<file path="config.mk">
export PLATFORM = asap7
export DESIGN_NAME = z80_int_ctrl_flat
export DESIGN_NICKNAME = d
export VERILOG_FILES = /design/src/rtl/z80_int_ctrl_pkg.sv /design/src/rtl/z80_int_ctrl_if.sv /design/src/rtl/z80_int_prio.sv /design/src/rtl/z80_int_ctrl.sv /design/src/flat_wrapper.sv
export SDC_FILE = /design/constraint.sdc
export NUM_CORES = 1
export LEC_CHECK = 0
export BUFFER_PORTS_ARGS = -buffer_cell BUFx3_ASAP7_75t_R
export CORE_MARGIN = 0.75
export CORE_UTILIZATION = 58
export CORNER = WC
export DETAILED_ROUTE_END_ITERATION = 16
export PLACE_DENSITY = 0.82
export SETUP_SLACK_MARGIN = 30.0
export SLEW_MARGIN = 20
export SYNTH_ARGS = -nofsm -noshare
export SYNTH_HDL_FRONTEND = slang
export SYNTH_SLANG_ARGS = --single-unit
</file>
<file path="constraint.sdc">
# times in ps, capacitances in fF
create_clock -name clk -period 653 [get_ports clk]
set_input_delay 97.95 -clock clk [delete_from_list [all_inputs] [get_ports clk]]
set_output_delay 97.95 -clock clk [all_outputs]
set_load 2 [all_outputs]
</file>
<file path="src/rtl/z80_int_ctrl_pkg.sv">
// -----------------------------------------------------------------------------
// z80_pkg
// Shared definitions for the Z80 vectored interrupt controller: register
// offsets relative to the controller's base I/O port, the acknowledge state
// machine encoding, the vector used for spurious acknowledges, and the helper
// that builds an IM2 vector.
// -----------------------------------------------------------------------------
package z80_pkg;

   // Register offsets from BASE_PORT
   localparam logic [7:0] INTC_MASK  = 8'd0;  // R/W source mask, 1 = masked
   localparam logic [7:0] INTC_VBASE = 8'd1;  // R/W vector base, [7:4] used
   localparam logic [7:0] INTC_EOI   = 8'd2;  // R: in-service, W: end-of-interrupt

   // Source id reported when the CPU acknowledges with nothing requested
   localparam logic [2:0] SPURIOUS_ID = 3'b111;

   // Interrupt handshake state
   typedef enum logic [1:0] {
      IDLE = 2'd0,   // n_int released, waiting for an eligible source
      REQ  = 2'd1,   // n_int asserted, waiting for the CPU acknowledge
      ACK  = 2'd2    // acknowledge cycle, vector on data_out
   } intc_state_e;

   // IM2 vector: vector base high nibble, source id, even address
   function automatic logic [7:0] intc_vector(input logic [7:0] vbase,
                                              input logic [2:0] id);
      return {vbase[7:4], id, 1'b0};
   endfunction

endpackage : z80_pkg

</file>
<file path="src/rtl/z80_int_ctrl_if.sv">
// -----------------------------------------------------------------------------
// z80_int_ctrl_if
// Bus connection between the Z80 core (master) and the interrupt controller
// (slave).
//   n_m1, n_iorq, n_rd, n_wr  CPU strobes, active-low (master -> slave)
//   addr[15:0]                CPU address, low byte decoded   (master -> slave)
//   dout[7:0]                 CPU write data                  (master -> slave)
//   n_int                     interrupt request, active-low   (slave -> master)
//   data_out[7:0]             vector or register read data    (slave -> master)
//   data_out_en               data_out valid / din mux select (slave -> master)
// -----------------------------------------------------------------------------
interface z80_int_ctrl_if;

   logic        n_m1;
   logic        n_iorq;
   logic        n_rd;
   logic        n_wr;
   logic [15:0] addr;
   logic [7:0]  dout;

   logic        n_int;
   logic [7:0]  data_out;
   logic        data_out_en;

   modport master (
      output n_m1, n_iorq, n_rd, n_wr, addr, dout,
      input  n_int, data_out, data_out_en
   );

   modport slave (
      input  n_m1, n_iorq, n_rd, n_wr, addr, dout,
      output n_int, data_out, data_out_en
   );

endinterface : z80_int_ctrl_if

</file>
<file path="src/rtl/z80_int_prio.sv">
// -----------------------------------------------------------------------------
// z80_int_prio
// Combinational priority resolver for eight interrupt sources with fully
// nested in-service blocking. Bit 0 is the highest priority.
//   pending[7:0]     latched requests
//   mask[7:0]        1 = source masked
//   in_service[7:0]  sources whose handlers are currently running
//   valid            a winner exists and is not blocked by in-service
//   id[2:0]          winning source (lowest unmasked pending bit)
// -----------------------------------------------------------------------------
module z80_int_prio
   import z80_pkg::*;
(
   input  logic [7:0] pending,
   input  logic [7:0] mask,
   input  logic [7:0] in_service,
   output logic       valid,
   output logic [2:0] id
);

   logic [7:0] req;
   logic       found;
   logic       blocked;

   // NOTE: every variable driven here gets a default before any condition,
   // so no path leaves a value unassigned and no latch is inferred.
   always_comb begin
      req     = pending & ~mask;
      id      = 3'd0;
      found   = 1'b0;
      blocked = 1'b0;

      // Scan downwards so the lowest set bit is the last one written
      for (int i = 7; i >= 0; i--) begin
         if (req[i]) begin
            id    = 3'(i);
            found = 1'b1;
         end
      end

      // Fully nested: a running handler of equal or higher priority blocks.
      // Any other request has a larger id, so it is blocked as well.
      for (int i = 0; i < 8; i++) begin
         if (in_service[i] && (i <= int'(id))) begin
            blocked = 1'b1;
         end
      end

      valid = found && !blocked;
   end

endmodule : z80_int_prio

</file>
<file path="src/rtl/z80_int_ctrl.sv">
// -----------------------------------------------------------------------------
// z80_int_ctrl
// Eight-input vectored interrupt controller for the Z80 (IM2). Latches rising
// edges of irq_in, resolves the highest-priority eligible source, drives n_int
// and answers the interrupt acknowledge cycle with
// {vbase[7:4], id, 1'b0}. Mask, vector base and in-service/EOI registers are
// I/O mapped at BASE_PORT+0..+2.
//   clk         single rising-edge clock
//   n_reset     synchronous active-low reset
//   irq_in[7:0] peripheral requests, rising edge latches, bit 0 highest
//   bus         z80_int_ctrl_if.slave: CPU strobes/address/data in,
//               n_int, data_out, data_out_en out (all registered)
// Parameters:
//   BASE_PORT   I/O port of the mask register
//   RESET_MASK  mask value after reset
// -----------------------------------------------------------------------------
module z80_int_ctrl
   import z80_pkg::*;
#(
   parameter logic [7:0] BASE_PORT  = 8'h40,
   parameter logic [7:0] RESET_MASK = 8'hFF
) (
   input  logic               clk,
   input  logic               n_reset,
   input  logic [7:0]         irq_in,
   z80_int_ctrl_if.slave      bus
);

   // ---------------------------------------------------------------------------
   // State
   // ---------------------------------------------------------------------------
   intc_state_e state, state_next;

   logic [7:0] pending,    pending_next;
   logic [7:0] mask,       mask_next;
   logic [7:0] vbase,      vbase_next;
   logic [7:0] in_service, in_service_next;
   logic [7:0] irq_q;
   logic       wr_act_q;

   logic       n_int_q,       n_int_next;
   logic [7:0] data_out_q,    data_out_next;
   logic       data_out_en_q, data_out_en_next;

   // ---------------------------------------------------------------------------
   // Bus decode
   // ---------------------------------------------------------------------------
   logic       ack;
   logic [7:0] offset;
   logic       io_sel;
   logic       wr_act;
   logic       wr_pulse;
   logic       rd_act;
   logic [7:0] irq_rise;
   logic       unused_addr_hi;

   // Only the low address byte is decoded, as on a standard Z80 I/O map
   assign unused_addr_hi = ^bus.addr[15:8];

   // M1 together with IORQ is the interrupt acknowledge cycle
   assign ack    = !bus.n_m1 && !bus.n_iorq;

   assign offset = bus.addr[7:0] - BASE_PORT;
   assign io_sel = !bus.n_iorq && bus.n_m1 && (offset <= INTC_EOI);

   // A write strobe may be held for several clocks; act only on the first
   assign wr_act   = io_sel && !bus.n_wr;
   assign wr_pulse = wr_act && !wr_act_q;
   assign rd_act   = io_sel && !bus.n_rd;

   assign irq_rise = irq_in & ~irq_q;

   // ---------------------------------------------------------------------------
   // Priority resolution
   // ---------------------------------------------------------------------------
   logic       prio_valid;
   logic [2:0] prio_id;

   z80_int_prio u_prio (
      .pending    (pending),
      .mask       (mask),
      .in_service (in_service),
      .valid      (prio_valid),
      .id         (prio_id)
   );

   // ---------------------------------------------------------------------------
   // FSM next state
   // ---------------------------------------------------------------------------
   logic ack_entry;  // entering ACK this cycle (real or spurious)
   logic ack_real;   // entering ACK with a genuine winner

   always_comb begin
      state_next = state;
      ack_entry  = 1'b0;
      ack_real   = 1'b0;

      unique case (state)
         IDLE: begin
            // An acknowledge without a request is spurious
            if (ack) begin
               state_next = ACK;
               ack_entry  = 1'b1;
            end else if (prio_valid) begin
               state_next = REQ;
            end
         end
         REQ: begin
            if (ack) begin
               state_next = ACK;
               ack_entry  = 1'b1;
               ack_real   = prio_valid;
            end else if (!prio_valid) begin
               // Request withdrawn, typically by a mask write
               state_next = IDLE;
            end
         end
         ACK: begin
            if (!ack) begin
               state_next = IDLE;
            end
         end
         default: state_next = IDLE;
      endcase
   end

   // ---------------------------------------------------------------------------
   // Register and output next values
   // ---------------------------------------------------------------------------
   logic [7:0] ack_vector;
   logic [7:0] rd_data;

   always_comb begin
      pending_next     = pending;
      mask_next        = mask;
      vbase_next       = vbase;
      in_service_next  = in_service;
      ack_vector       = intc_vector(vbase, ack_real ? prio_id : SPURIOUS_ID);
      rd_data          = 8'h00;
      data_out_next    = data_out_q;
      data_out_en_next = 1'b0;
      n_int_next       = 1'b1;

      // Acknowledge moves the winner from pending to in-service; the id used
      // here is the one resolved in the entry cycle and is never revisited.
      if (ack_real) begin
         pending_next[prio_id]    = 1'b0;
         in_service_next[prio_id] = 1'b1;
      end
      // A new edge in the same cycle as the clear keeps the request
      pending_next = pending_next | irq_rise;

      if (wr_pulse) begin
         case (offset)
            INTC_MASK:  mask_next  = bus.dout;
            INTC_VBASE: vbase_next = bus.dout;
            // EOI retires the highest-priority running handler; x & (x-1)
            // clears the lowest set bit and leaves zero unchanged.
            INTC_EOI:   in_service_next = in_service & (in_service - 8'd1);
            default:    ;
         endcase
      end

      case (offset)
         INTC_MASK:  rd_data = mask;
         INTC_VBASE: rd_data = vbase;
         INTC_EOI:   rd_data = in_service;
         default:    rd_data = 8'h00;
      endcase

      // Vector is captured once on entry and held for the whole ACK
      if (ack_entry) begin
         data_out_next = ack_vector;
      end else if (rd_act) begin
         data_out_next = rd_data;
      end

      data_out_en_next = (state_next == ACK) || rd_act;
      n_int_next       = (state_next != REQ);
   end

   // ---------------------------------------------------------------------------
   // Sequential state
   // ---------------------------------------------------------------------------
   // NOTE: reset is sampled on the clock edge only, so it appears inside the
   // clocked block rather than in the sensitivity list.
   always_ff @(posedge clk) begin
      if (!n_reset) begin
         state         <= IDLE;
         pending       <= 8'h00;
         mask          <= RESET_MASK;
         vbase         <= 8'h00;
         in_service    <= 8'h00;
         irq_q         <= 8'h00;
         wr_act_q      <= 1'b0;
         n_int_q       <= 1'b1;
         data_out_q    <= 8'h00;
         data_out_en_q <= 1'b0;
      end else begin
         // NOTE: non-blocking assignments let every flop sample the values
         // from before the edge, independent of statement order.
         state         <= state_next;
         pending       <= pending_next;
         mask          <= mask_next;
         vbase         <= vbase_next;
         in_service    <= in_service_next;
         irq_q         <= irq_in;
         wr_act_q      <= wr_act;
         n_int_q       <= n_int_next;
         data_out_q    <= data_out_next;
         data_out_en_q <= data_out_en_next;
      end
   end

   assign bus.n_int       = n_int_q;
   assign bus.data_out    = data_out_q;
   assign bus.data_out_en = data_out_en_q;

endmodule : z80_int_ctrl

</file>
<file path="src/flat_wrapper.sv">
// flat-port wrapper written by rule: the top's interface ports become plain ports
module z80_int_ctrl_flat import z80_pkg::*;
#(
   parameter logic [7:0] BASE_PORT  = 8'h40,
   parameter logic [7:0] RESET_MASK = 8'hFF
)
  (clk, n_reset, irq_in, bus_n_m1, bus_n_iorq, bus_n_rd, bus_n_wr, bus_addr, bus_dout, bus_n_int, bus_data_out, bus_data_out_en);
  z80_int_ctrl_if bus_i ();
  input  logic clk;
  input  logic n_reset;
  input  logic [7:0] irq_in;
  input wire logic [$bits(bus_i.n_m1)-1:0] bus_n_m1;
  input wire logic [$bits(bus_i.n_iorq)-1:0] bus_n_iorq;
  input wire logic [$bits(bus_i.n_rd)-1:0] bus_n_rd;
  input wire logic [$bits(bus_i.n_wr)-1:0] bus_n_wr;
  input wire logic [$bits(bus_i.addr)-1:0] bus_addr;
  input wire logic [$bits(bus_i.dout)-1:0] bus_dout;
  output wire logic [$bits(bus_i.n_int)-1:0] bus_n_int;
  output wire logic [$bits(bus_i.data_out)-1:0] bus_data_out;
  output wire logic [$bits(bus_i.data_out_en)-1:0] bus_data_out_en;
  assign bus_i.n_m1 = bus_n_m1;
  assign bus_i.n_iorq = bus_n_iorq;
  assign bus_i.n_rd = bus_n_rd;
  assign bus_i.n_wr = bus_n_wr;
  assign bus_i.addr = bus_addr;
  assign bus_i.dout = bus_dout;
  assign bus_n_int = bus_i.n_int;
  assign bus_data_out = bus_i.data_out;
  assign bus_data_out_en = bus_i.data_out_en;
  z80_int_ctrl #(.BASE_PORT(BASE_PORT), .RESET_MASK(RESET_MASK)) u_core (.clk(clk), .n_reset(n_reset), .irq_in(irq_in), .bus(bus_i));
endmodule
</file>
-- Word-level counts from Yosys, hierarchy flattened
Cells that the tools add are included.
- bits in registers: 53
- latch bits: 0
- memory bits (writable): 0
- memory bits (read-only): 0
- input port bits: 38
- output and inout bits: 10
- logic and storage cells: 112
- memories: 0
- $add $sub $neg: 2
- multiply operators: 0
- div/mod/pow operators: 0
- $lt $le $gt $ge: 10
- equality and inequality tests: 6
- shifts and indexed selects: 0
- muxes and demuxes: 44
- bitwise operators: 10
- reductions and logical operators: 29
- operators with widths (operator ; number):
    $mux 8 ; 6
    $and 8x8->8 ; 4
    $mux 3 ; 9
    $not 8->8 ; 3
    $pmux 8 s3 ; 1
    $mux 1 ; 21
    $or 8x8->8 ; 2
    $logic_and 1x1->1 ; 15
    $le 3x3->1 const A ; 4
    $mux 2 ; 5
    $eq 8x1->1 const B ; 1
    $eq 8x2->1 const B ; 1
    $le 8x2->1 const B ; 1
    $logic_not 8->1 ; 1
    $sub 8x1->8 const B ; 1
    $sub 8x7->8 const B ; 1
    $le 2x3->1 const A ; 2
    $logic_not 1->1 ; 6
    $pmux 2 s3 ; 1
    $eq 2x2->1 const B ; 2
    $lt 3x4->1 const B ; 1
    $reduce_and 2->1 ; 2
    $reduce_or 2->1 ; 2
    $demux 1 s3 ; 1
    8 further kinds ; 8

-- Logic depth before layout (Yosys ltp)
Gate-level depths: netlist of the first run.
- depth after elaboration: 26
- gate-level depth with buffers: 11

-- Cells and area by module
A second synthesis of the first run with hierarchy kept.
- cell total of the unflattened synthesis: 321
- area total of the unflattened synthesis: 39.876 sq um
- modules (own cells, without submodules) (module ; instances ; cells an instance ; area each (sq um) ; sequential area each (sq um)):
    z80_int_ctrl ; 1 ; 286 ; 36.290 ; 15.455
    z80_int_prio ; 1 ; 35 ; 3.587 ; 0.000

-- Least setup slack after synthesis of the first run
OpenSTA, ideal clock, no wires.
- path kind: reg2reg
- start: reg u_core.mask[3]
- end: reg u_core.pending[0]
- arrival time: 538.1 ps
- required time: 645.1 ps
- path slack: 107.0 ps
- stages on the path, launching flop included: 11
- path buffers: 4
- period minus slack after synthesis: 546.0 ps
- cell sequence: DFFHQNx1 > AO22x2 > BUFx6f > OR4x1 > AO32x1 > OR4x1 > BUFx6f > OR3x1 > BUFx6f > OA211x2 > BUFx6f
- cells in the longest elaborated chain, start to end: 21
- RTL lines (item ; line ; source):
    start, declared ; z80_int_ctrl.sv:35 ; logic [7:0] mask, mask_next;
    start signal, assigned ; z80_int_ctrl.sv:204 ; mask <= mask_next;
    $not 8->8 (*) ; z80_int_prio.sv:28 ; req = pending & ~mask;
    $and 8x8->8 (*) ; z80_int_prio.sv:28 ;
    $mux 3 (4 in a row) ; z80_int_prio.sv:35 ; if (req[i]) begin
    $le 1x3->1 ; z80_int_prio.sv:44 ; if (in_service[i] && (i <= int'(id))) begin
    $logic_and 1x1->1 ; z80_int_prio.sv:44 ;
    $mux 1 (7 in a row) ; z80_int_prio.sv:44 ;
    $logic_not 1->1 ; z80_int_prio.sv:49 ; valid = found && !blocked;
    $logic_and 1x1->1 ; z80_int_prio.sv:49 ;
    $mux 1 ; z80_int_ctrl.sv:109 ; if (ack) begin
    $mux 1 ; z80_int_ctrl.sv:98 ; unique case (state)
    $mux 8 (*) ; z80_int_ctrl.sv:146 ; if (ack_real) begin
    $or 8x8->8 (*) ; z80_int_ctrl.sv:151 ; pending_next = pending_next | irq_rise;
    end signal, assigned ; z80_int_ctrl.sv:203 ; pending <= pending_next;
    end, declared ; z80_int_ctrl.sv:34 ; logic [7:0] pending, pending_next;
Mark *: on every way between the ends. The rest lies on a longest branch, timed or not.
A chain may end at the register's enable or synchronous reset.

-- Final worst setup path of the first run
- start: reg u_core.mask[7]
- end: reg u_core.pending[4]
- cells in the longest elaborated chain, start to end: 25
- RTL lines (item ; line):
    $not 8->8 (*) ; z80_int_prio.sv:28
    $and 8x8->8 (*) ; z80_int_prio.sv:28
    $mux 3 (8 in a row) ; z80_int_prio.sv:35
    $le 1x3->1 ; z80_int_prio.sv:44
    $logic_and 1x1->1 ; z80_int_prio.sv:44
    $mux 1 (7 in a row) ; z80_int_prio.sv:44
    $logic_not 1->1 ; z80_int_prio.sv:49
    $logic_and 1x1->1 ; z80_int_prio.sv:49
    $mux 1 ; z80_int_ctrl.sv:109
    $mux 1 ; z80_int_ctrl.sv:98
    $mux 8 (*) ; z80_int_ctrl.sv:146
    $or 8x8->8 (*) ; z80_int_ctrl.sv:151
Marked as above.

==> parameters.txt, run 1 <==
Parameter                              Value

Synth
  Post-Syn Area    about 42 um2
  Seq/Total Area, Yosys    37.0%
  Top cells by area in the synthesized netlist    DFFHQNx1_ASAP7_75t_R 37%, AO21x1_ASAP7_75t_R 5.7%, AND2x2_ASAP7_75t_R 5.0%
  Area fraction of the dominant cell type after synthesis    37.0%
  Dominant cell type by area after synthesis    DFFHQNx1_ASAP7_75t_R
  Distinct cell type count of the synthesized netlist    32
  Number of register bits inferred by synthesis    53
  Most common library cells after synthesis    53 x DFFHQNx1_ASAP7_75t_R, 37 x INVx1_ASAP7_75t_R, 27 x AO21x1_ASAP7_75t_R
  Top FF cell, synth    DFFHQNx1_ASAP7_75t_R
  Warnings, synthesis    1
  Mean post-synth cell area    0.128 um2
  Syn nets    around 370
  Count leader, synth    DFFHQNx1_ASAP7_75t_R
  Synthesized instance count    327
  Share of synthesized flip-flops with an asynchronous set or reset    0%

Cells and area
  # nets final    381
  Final std cells w/o fill    roughly 410
  P&R area growth vs syn    7.43%
  Final cell utilization of the core    a little over three fifths
  Fill cell total of the finished layout    373
  ANT cells    0
  Fraction of layout cells with a size suffix above 1    36.0%

Power
  Worst vdd ir    between 700 and 800 uV
  Leak Pwr    roughly 580 nW
  Power Density    2900 nW/um2
  Total power consumption of the routed design    around 0.13 mW

Worst setup path
  Timing startpoint of the critical path    u_core.mask[7]$_SDFFE_PN1P_
  Critical Path Sink Type    flip-flop
  Data arrival time at the worst-slack endpoint    roughly 690 ps
  Capture point of the worst reg-to-reg path    u_core.pending[4]$_SDFF_PN0_
  Register-to-register setup slack    57 ps
  Category of the critical setup timing path    reg2reg
  Logic depth of the worst register-to-register path    6
  Worst reg2reg path startpoint    u_core.mask[7]$_SDFFE_PN1P_
  Library cell contributing the largest single delay on the critical path    DFFHQNx1_ASAP7_75t_R
  Kind of start point of the critical path    flip-flop
  Dominant cell type by count on the critical path    OA211x2_ASAP7_75t_R
  Largest stage delay on the critical path    about 120 ps
  Worst setup path endpoint    u_core.pending[4]$_SDFF_PN0_
  Critical Path RT    743 ps
  Worst-path maximum fanout    9
  Cell Chain, Critical Path    AO22x1 > OA211x2 > AO32x1 > OR4x1 > OR3x1 > OA211x2

Timing
  Final Slew Violations    0
  Setup TNS    0 ps
  Worst slew margin    between 20% and 30%
  Fin Clk Skew    13.1 ps
  Final critical-path required period    between 500 and 600 ps
  Slew @ Worst Pin    226 ps
  RSZ-0062 raised after global routing    false
  Final worst path period share    approximately nine tenths
  Final-report setup violation count    0
  Max frequency    1680 MHz
  Hold Fails Final Rpt    0

Global routing
  GR Overflow Total    0
  Vias in the first global route    approximately 2800
  GRT Util Overall    9.53%
  First-pass GRT wire length    1220 um
  Pin count of the biggest net entering global routing    40

Clock tree
  CTS tree    done
  Quantity of hold-fixing buffers added after cts    0
  Number of setup buffers added after CTS    0
  Clock input transition at the sequential cells of the worst setup and hold paths    between 80 and 90 ps
  Number of buffers between clock root and the deepest sink    2
  H-tree depth    2
  Root Buffer Master    BUFx2_ASAP7_75t_R
  TritonCTS Sinks    53
  Clock insertion delay at the later pin of the skew report    93 ps
  TritonCTS buffer count    5
  Number of cells upsized or downsized after cts    0

Routing
  Wire per inst    1.86 um
  First-pass iteration count of the detailed router    4
  Post-route ant nets    0
  Post-detailed-route via-to-cell ratio    between 7 and 8
  Count of unresolved DRC violations after routing    0
  First-iteration detailed-routing DRC count    76
  Drt total wl    755 um
  Number of vias after detailed routing    2922

Floorplanning
  Die Area    99.8 um2
  Y dimension of the die    9.99 um
  Core outline area    71.0 um2
  Initial cell density of the core    58.9%
  Width of the die    9.99 um
  Num ports    48
  Placement Rows    31

Run
  Count of maximum capacitance violations    0

Placement
  HPWL Detailed    579 um
  Placed Cells    398
  Buffers added on ports    39
  Final weighted congestion of routability-driven global placement    0.577

Run status
  Result of the run    finished clean

Hold path
  Cell depth of the worst min-delay path    2
  Class of the tightest hold or removal check    in2reg
[cells in the final DEF, fill, tap and decap left out, drive strengths merged, types with 7 or more instances in the layout]
cell,Yosys,layout
NAND2,23,23
OR4,9,9
AND2,24,24
OAI21,8,8
AO21,27,27
OR3,14,14
DFFHQN,53,53
OR2,14,14
INV,39,41
AO22,14,14
OA21,7,7
OA211,17,17
OAI22,8,8
BUF,34,49
[final cells by class]
class	instances	area, um2	share of cell area, %
tap	62	1.81	4.03
clock inverter	2	0.204	0.455
clock buffer	6	0.569	1.27
inverter	39	1.74	3.86
sequential	53	15.5	34.4
multi-input combinational	201	21.4	47.7
timing repair buffer	43	3.70	8.25
[metal layers]
| metal | up-vias | GRT usage, % | wire, um |
|---|---|---|---|
| M1 | 1164 | - | - |
| M3 | 199 | 19.0 | 372 |
| M4 | 39 | 2.71 | 72 |
| M5 | 0 | 2.83 | 27 |
| M2 | 1520 | 21.8 | 282 |
| M6 | 0 | 0 | 0 |
| M7 | - | 0 | 0 |
[worst min path at each step]
| stage | start | end |
|---|---|---|
| after global placement | u_core.irq_q[3]$_SDFF_PN0_ | u_core.pending[3]$_SDFF_PN0_ |
| after detailed placement | u_core.irq_q[6]$_SDFF_PN0_ | u_core.pending[6]$_SDFF_PN0_ |
| after floorplan | u_core.in_service[7]$_SDFF_PN0_ | u_core.in_service[7]$_SDFF_PN0_ |
| after global routing | irq_in[6] | u_core.irq_q[6]$_SDFF_PN0_ |
| final | irq_in[6] | u_core.irq_q[6]$_SDFF_PN0_ |
| after CTS | irq_in[7] | u_core.irq_q[7]$_SDFF_PN0_ |
[per-stage QoR]
step	hold slack [ps]	worst slack [ps]	cell area, um2
CTS	21.8	64.3	44.9
floorplan	102	107	41.8
detailed placement	82.4	54.6	44.1
finish	24.2	56.9	44.9
global route	16.4	45.9	44.9
global placement	81.2	56.8	44.1
[report_power, final]
part	internal, mW	switching, mW
Clock	0.0132	0.0254
Combinational	0.00666	0.00646
Sequential	0.0772	0.000867
[worst max-delay path: cells and delay by family, from the launching register on]
family	cells	cell delay, ps
flops	1	118
simple gates	2	195
compound gates	4	277
[logic make-up (layout without fill, tap and decap cells)]
family          count (synthesis)  in the layout  synth area share [%]
buf+inv                        73             90                  11.8
flops                          53             53                  37.0
simple gates                  100            100                  22.4
compound gates                101            101                  28.9
[state kept, by name, summed over array words and instances, names as in the netlist]
name and flops:
u_core.state 2, u_core.mask 8, u_core.pending 8, u_core.bus.data_out_en 1, u_core.bus.data_out 8, u_core.bus.n_int 1, u_core.in_service 8, u_core.irq_q 8
u_core.vbase 8, u_core.wr_act_q 1
Note: power is estimated with default switching activity, not from simulation.
==> inputs of run 2 (changes only) <==
--- a/config.mk
+++ b/config.mk
@@ -11,6 +11,7 @@
 export CORNER = WC
 export DETAILED_ROUTE_END_ITERATION = 16
 export PLACE_DENSITY = 0.82
+export RECOVER_POWER = 50
 export SETUP_SLACK_MARGIN = 30.0
 export SLEW_MARGIN = 20
 export SYNTH_ARGS = -nofsm -noshare
==> run 2 against run 1 <==
Utilization shrank 0.25 points. Wire length shrank 0.13%. Sequential cell count is the same.
==> parameters.txt, run 2 (synthesized netlist as in run 1, its figures left out) <==
Parameter                              Value

Routing
  Routed M3 length    372 um (unchanged)
  Wire per inst    1.86 um (-0.13%)
  First-iteration detailed-routing DRC count    73 (-3.9%)
  Number of vias after detailed routing    2906 (-0.55%)
  Count of unresolved DRC violations after routing    0 (unchanged)
  First-pass iteration count of the detailed router    4 (unchanged)
  M4 Routed Length    73 um (+1.4%)
  Post-route ant nets    0 (unchanged)
  Wire length the detailed router placed on M2    281 um (-0.35%)
  Post-detailed-route via-to-cell ratio    7.16 (-0.55%)
  Drt total wl    754 um (-0.13%)

Worst setup path
  Logic depth of the worst register-to-register path    6 (unchanged)
  Critical Path RT    742 ps (about the same)
  Critical Path Sink Type    flip-flop
  Kind of cell adding the most delay to the critical path    compound AO/OA/AOI/OAI gates
  Category of the critical setup timing path    reg2reg
  Dominant cell type by count on the critical path    OA211x2_ASAP7_75t_R
  Data arrival time at the worst-slack endpoint    685 ps (about the same)
  Cell Chain, Critical Path    AO22x1 > OA211x2 > AO32x1 > OR4x1 > OR3x1 > OA211x2
  Critical path buffers and inverters    0 (unchanged)
  Timing startpoint of the critical path    u_core.mask[7]$_SDFFE_PN1P_
  Register-to-register setup slack    57 ps (about the same)
  Largest stage delay on the critical path    118 ps (about the same)
  Kind of start point of the critical path    flip-flop
  Library cell contributing the largest single delay on the critical path    DFFHQNx1_ASAP7_75t_R
  Worst reg2reg path startpoint    u_core.mask[7]$_SDFFE_PN1P_
  Worst-path maximum fanout    9 (unchanged)
  Critical Path Stages    6 (unchanged)
  Capture point of the worst reg-to-reg path    u_core.pending[4]$_SDFF_PN0_
  Worst setup path endpoint    u_core.pending[4]$_SDFF_PN0_

Clock tree
  Quantity of hold-fixing buffers added after cts    0 (unchanged)
  Root Buffer Master    BUFx2_ASAP7_75t_R
  Number of setup buffers added after CTS    0 (unchanged)
  TritonCTS buffer count    5 (unchanged)
  Clock insertion delay at the later pin of the skew report    92 ps (about the same)
  Clock input transition at the sequential cells of the worst setup and hold paths    82 ps (about the same)
  CTS tree    done
  Number of cells upsized or downsized after cts    0 (unchanged)
  TritonCTS Sinks    53 (unchanged)
  H-tree depth    2 (unchanged)
  Number of buffers between clock root and the deepest sink    2 (unchanged)

Power
  Power Density    2910 nW/um2 (+0.19%)
  Leak Pwr    569 nW (-1.8%)
  Sw frac    25.1% (about the same)
  Power spent charging and discharging nets    0.0326 mW (-0.25%)
  Total power consumption of the routed design    0.130 mW (-0.20%)
  Share of total power in sequential cells    60.1% (about the same)
  Relative contribution of the clock network to total power    29.6% (about the same)
  Internal Pwr Total    0.0968 mW (-0.17%)
  Logic pwr share    10.3% (about the same)
  Worst vdd ir    745 uV (about the same)

Floorplanning
  Core outline area    71.0 um2 (unchanged)
  Num ports    48 (unchanged)
  Y dimension of the die    9.99 um (unchanged)
  Placement Rows    31 (unchanged)
  Die Area    99.8 um2 (unchanged)
  Width of the die    9.99 um (unchanged)
  Initial cell density of the core    58.9% (unchanged)

Run status
  Result of the run    finished clean

Timing
  Slew @ Worst Pin    226 ps (-0.494 ps)
  Final worst path period share    91.3% (about the same)
  Final critical-path required period    596 ps (+0.0856 ps)
  Fin Clk Skew    13.1 ps (-0.00300 ps)
  Worst slew margin    29.4% (+0.15 points)
  Final Slew Violations    0 (unchanged)
  Final-report setup violation count    0 (unchanged)
  Max frequency    1680 MHz (about the same)
  Hold Fails Final Rpt    0 (unchanged)
  RSZ-0062 raised after global routing    false
  Setup TNS    0 ps (unchanged)

Cells and area
  Fraction of layout cells with a size suffix above 1    36.0% (unchanged)
  # nets final    381 (unchanged)
  Fill cell total of the finished layout    378 (+1.3%)
  Seq. cell area    15.5 um2 (unchanged)
  Most common cell after layout, fill and taps aside    DFFHQNx1_ASAP7_75t_R
  ANT cells    0 (unchanged)
  Commonest non-fill, non-tap cells in the layout    53 x DFFHQNx1_ASAP7_75t_R, 37 x INVx1_ASAP7_75t_R, 27 x AO21x1_ASAP7_75t_R, 27 x BUFx3_ASAP7_75t_R, 24 x AND2x2_ASAP7_75t_R
  P&R area growth vs syn    7.01%
  Area used by multi-input combinational logic    21.4 um2 (unchanged)
  Final std cells w/o fill    406 (unchanged)

Global routing
  GRT Util Overall    9.53% (unchanged)
  Vias in the first global route    2761 (unchanged)
  First-pass GRT wire length    1220 um (unchanged)
  Pin count of the biggest net entering global routing    40 (unchanged)
  GR Overflow Total    0 (unchanged)

Placement
  HPWL Detailed    579 um (unchanged)
  Buffers added on ports    39 (unchanged)
  Final weighted congestion of routability-driven global placement    0.577 (unchanged)
  Placed Cells    398 (unchanged)

Hold path
  Class of the tightest hold or removal check    in2reg

Run
  Count of maximum capacitance violations    0 (unchanged)
run 2: per-layer routing:
layer  vias to the layer above  GRT usage, %  share of wire [%]
M1                        1164             -                  -
M2                        1506          21.8                 37
M5                           0          2.83                3.4
M6                           0             0                  0
M3                         195          19.0                 49
M4                          41          2.71                9.7
M7                           -             0                  0
run 2: final cells by class:
cell class,instances,share of cell area [%]
sequential,53,34.6
inverter,39,3.88
timing repair buffer,43,7.89
clock inverter,2,0.456
tap,62,4.04
clock buffer,6,1.27
multi-input combinational,201,47.9
run 2: worst min-delay path by stage:
| stage | from | endpoint | cells after the start |
|---|---|---|---|
| 2_1_floorplan | u_core.in_service[7]$_SDFF_PN0_ | u_core.in_service[7]$_SDFF_PN0_ | 2 |
| 3_3_place_gp | u_core.irq_q[3]$_SDFF_PN0_ | u_core.pending[3]$_SDFF_PN0_ | 1 |
| 3_5_place_dp | u_core.irq_q[6]$_SDFF_PN0_ | u_core.pending[6]$_SDFF_PN0_ | 1 |
| 4_1_cts | irq_in[7] | u_core.irq_q[7]$_SDFF_PN0_ | 2 |
| 5_1_grt | irq_in[6] | u_core.irq_q[6]$_SDFF_PN0_ | 2 |
| 6_report | irq_in[6] | u_core.irq_q[6]$_SDFF_PN0_ | 2 |
run 2: power by group through the flow:
| stage | Clock, mW | Sequential (mW) | Combinational, mW |
|---|---|---|---|
| global placement | 0 | 0.0811 | 0.0133 |
| global route | 0.0408 | 0.0784 | 0.0140 |
| CTS | 0.0388 | 0.0782 | 0.0135 |
| finish | 0.0385 | 0.0782 | 0.0133 |
| detailed placement | 0 | 0.0811 | 0.0135 |
| floorplan | 0 | 0.0810 | 0.0103 |
run 2: through the flow:
step	util (%)	setup WS, ps	hold slack, ps	area [um2]
floorplan	-	107	102	41.8
global placement	62.2	56.8	81.2	44.1
detailed placement	62.2	54.6	82.4	44.1
CTS	63.3	64.3	21.8	44.9
global route	63.0	45.5	16.4	44.7
finish	63.0	56.8	24.9	44.7
==> inputs of run 3 (changes only) <==
--- a/config.mk
+++ b/config.mk
@@ -6,11 +6,13 @@
 export NUM_CORES = 1
 export LEC_CHECK = 0
 export BUFFER_PORTS_ARGS = -buffer_cell BUFx3_ASAP7_75t_R
+export CELL_PAD_IN_SITES_DETAIL_PLACEMENT = 1
+export CELL_PAD_IN_SITES_GLOBAL_PLACEMENT = 1
 export CORE_MARGIN = 0.75
-export CORE_UTILIZATION = 58
+export CORE_UTILIZATION = 45
 export CORNER = WC
 export DETAILED_ROUTE_END_ITERATION = 16
-export PLACE_DENSITY = 0.82
+export PLACE_DENSITY_LB_ADDON = 0.1
 export RECOVER_POWER = 50
 export SETUP_SLACK_MARGIN = 30.0
 export SLEW_MARGIN = 20
==> run 3 against run 2 <==
Sequential cell count is the same. Total power down 0.25%. Sequential share of layout area fell by 0.50 points. Clock power shrank 1%. First-iteration DRC count down 1.4%. Global-route usage fell by 0.96 points. Non-clock buffer count rose by 1. Setup slack improved by 19 ps. Via count is 0.41% lower. Design area increased by 1.5%. Count of clock-buffer cells in the layout down 1. Die area is 24% higher.
==> parameters.txt, run 3 (synthesized netlist as in run 1, its figures left out) <==
Parameter                              Value

Run status
  Result of the run    finished clean

Timing
  Final-report setup violation count    0 (unchanged)
  Fin Clk Skew    11.9 ps (-1.24 ps)
  Final Slew Violations    0 (unchanged)
  Final worst path period share    88.4% (-2.9 points)
  Final critical-path required period    577 ps (-19.0 ps)
  Setup TNS    0 ps (unchanged)
  Max frequency    1730 MHz (+3.3%)
  Worst slew margin    30.4% (+1.0 points)
  Slew @ Worst Pin    223 ps (-3.24 ps)
  RSZ-0062 raised after global routing    false
  Hold Fails Final Rpt    0 (unchanged)

Clock tree
  Number of buffers between clock root and the deepest sink    2 (unchanged)
  H-tree depth    2 (unchanged)
  Clock insertion delay at the later pin of the skew report    95 ps (+3 ps)
  Number of setup buffers added after CTS    0 (unchanged)
  TritonCTS Sinks    53 (unchanged)
  CTS tree    done
  Quantity of hold-fixing buffers added after cts    0 (unchanged)
  Number of cells upsized or downsized after cts    0 (unchanged)
  TritonCTS buffer count    5 (unchanged)
  Root Buffer Master    BUFx2_ASAP7_75t_R
  Clock input transition at the sequential cells of the worst setup and hold paths    90 ps (+8 ps)

Run
  Count of maximum capacitance violations    0 (unchanged)

Worst setup path
  Critical Path RT    723 ps (-19 ps)
  Worst-path maximum fanout    9 (unchanged)
  Logic depth of the worst register-to-register path    7 (+1)
  Worst reg2reg path startpoint    u_core.pending[6]$_SDFF_PN0_
  Critical Path Sink Type    flip-flop
  Register-to-register setup slack    76 ps (+19 ps)
  Data arrival time at the worst-slack endpoint    647 ps (-38 ps)
  Capture point of the worst reg-to-reg path    u_core.in_service[0]$_SDFF_PN0_
  Kind of start point of the critical path    flip-flop
  Category of the critical setup timing path    reg2reg

Placement
  Final weighted congestion of routability-driven global placement    0.561 (-2.8%)
  Buffers added on ports    39 (unchanged)
  Placed Cells    407 (+2.3%)
  HPWL Detailed    643 um (+11%)

Cells and area
  # nets final    382 (+0.26%)
  Final std cells w/o fill    415 (+2.2%)
  Commonest non-fill, non-tap cells in the layout    53 x DFFHQNx1_ASAP7_75t_R, 37 x INVx1_ASAP7_75t_R, 27 x AO21x1_ASAP7_75t_R, 27 x BUFx3_ASAP7_75t_R, 24 x AND2x2_ASAP7_75t_R
  P&R area growth vs syn    8.58%
  ANT cells    0 (unchanged)
  Fill cell total of the finished layout    630 (+67%)
  Fraction of layout cells with a size suffix above 1    36.2% (+0.19 points)
  Most common cell after layout, fill and taps aside    DFFHQNx1_ASAP7_75t_R

Routing
  Number of vias after detailed routing    2894 (-0.41%)
  First-pass iteration count of the detailed router    4 (unchanged)
  Post-detailed-route via-to-cell ratio    6.97 (-2.6%)
  Count of unresolved DRC violations after routing    0 (unchanged)
  Drt total wl    848 um (+12%)
  First-iteration detailed-routing DRC count    72 (-1.4%)
  Post-route ant nets    0 (unchanged)
  Wire per inst    2.04 um (+10%)

Power
  Total power consumption of the routed design    0.130 mW (-0.25%)
  Worst vdd ir    983 uV (+32%)
  Leak Pwr    569 nW (about the same)
  Power Density    2860 nW/um2 (-1.7%)

Floorplanning
  Placement Rows    35 (+13%)
  Num ports    48 (unchanged)
  Initial cell density of the core    46.0% (-13 points)
  Core outline area    90.8 um2 (+28%)
  Width of the die    11.1 um (+11%)
  Y dimension of the die    11.1 um (+11%)
  Die Area    124 um2 (+24%)

Global routing
  GRT Util Overall    8.56% (-0.96 points)
  Vias in the first global route    2791 (+1.1%)
  GR Overflow Total    0 (unchanged)
  Pin count of the biggest net entering global routing    40 (unchanged)
  First-pass GRT wire length    1350 um (+11%)

Hold path
  Endpoint with the worst hold slack    u_core.irq_q[6]$_SDFF_PN0_
  Class of the tightest hold or removal check    in2reg
  Cell depth of the worst min-delay path    2 (unchanged)
  Source of the worst hold timing path    irq_in[6]
[run 3: per-stage QoR]
| step | hold slack, ps | worst slack (ps) | instance area (um2) | utilization (%) |
|---|---|---|---|---|
| floorplan | 102 | 107 | 41.8 | - |
| global placement | 81.4 | 45.9 | 44.4 | 48.9 |
| detailed placement | 82.4 | 43.3 | 44.4 | 48.9 |
| CTS | 12.3 | 77.2 | 45.6 | 50.2 |
| global route | 6.16 | 54.1 | 45.4 | 50.0 |
| finish | 13.7 | 75.8 | 45.4 | 50.0 |
[run 3: power breakdown]
part	leakage, nW	total, mW	internal, mW	switching, mW
combinational	410	0.0134	0.00650	0.00648
sequential	148	0.0783	0.0773	0.000857
clock	10.6	0.0380	0.00959	0.0284
total	569	0.130	0.0934	0.0357
[run 3: area by class of cell]
| cell class | instances | area (um2) | share of cell area, % |
|---|---|---|---|
| clock buffers | 5 | 0.365 | 0.803 |
| clock inverters | 3 | 0.758 | 1.67 |
| inverters | 39 | 1.74 | 3.82 |
| multi-input cells | 201 | 21.4 | 47.2 |
| flip-flops and latches | 53 | 15.5 | 34.1 |
| well taps | 70 | 2.04 | 4.50 |
| repair buffers | 44 | 3.60 | 7.93 |
[run 3: per-layer routing]
metal	routed length, um	track usage [%]	share of wire (%)
M5	19	1.90	2.2
M2	374	20.9	44
M3	402	16.7	47
M6	0	0	0
M4	51	2.09	6.0
M7	0	0	0
[run 3: worst max path at each step]
stage	slack (ps)	from	endpoint	cells after the start
CTS	77	u_core.pending[6]$_SDFF_PN0_	u_core.in_service[0]$_SDFF_PN0_	7
global placement	46	bus_addr[3]	u_core.mask[0]$_SDFFE_PN1P_	7
global route	54	u_core.pending[0]$_SDFF_PN0_	u_core.in_service[0]$_SDFF_PN0_	7
floorplan	107	u_core.mask[3]$_SDFFE_PN1P_	u_core.pending[0]$_SDFF_PN0_	10
detailed placement	43	bus_addr[3]	u_core.mask[0]$_SDFFE_PN1P_	7
finish	76	u_core.pending[6]$_SDFF_PN0_	u_core.in_service[0]$_SDFF_PN0_	7
[run 3: critical path, stage by stage, from the launching register on]
cell and delay [ps]:
DFFHQNx1_ASAP7_75t_R 98, INVx1_ASAP7_75t_R 19, AO22x1_ASAP7_75t_R 76, OA211x2_ASAP7_75t_R 74, AO32x1_ASAP7_75t_R 50, OR4x1_ASAP7_75t_R 97
OR3x1_ASAP7_75t_R 97, OAI22x1_ASAP7_75t_R 37
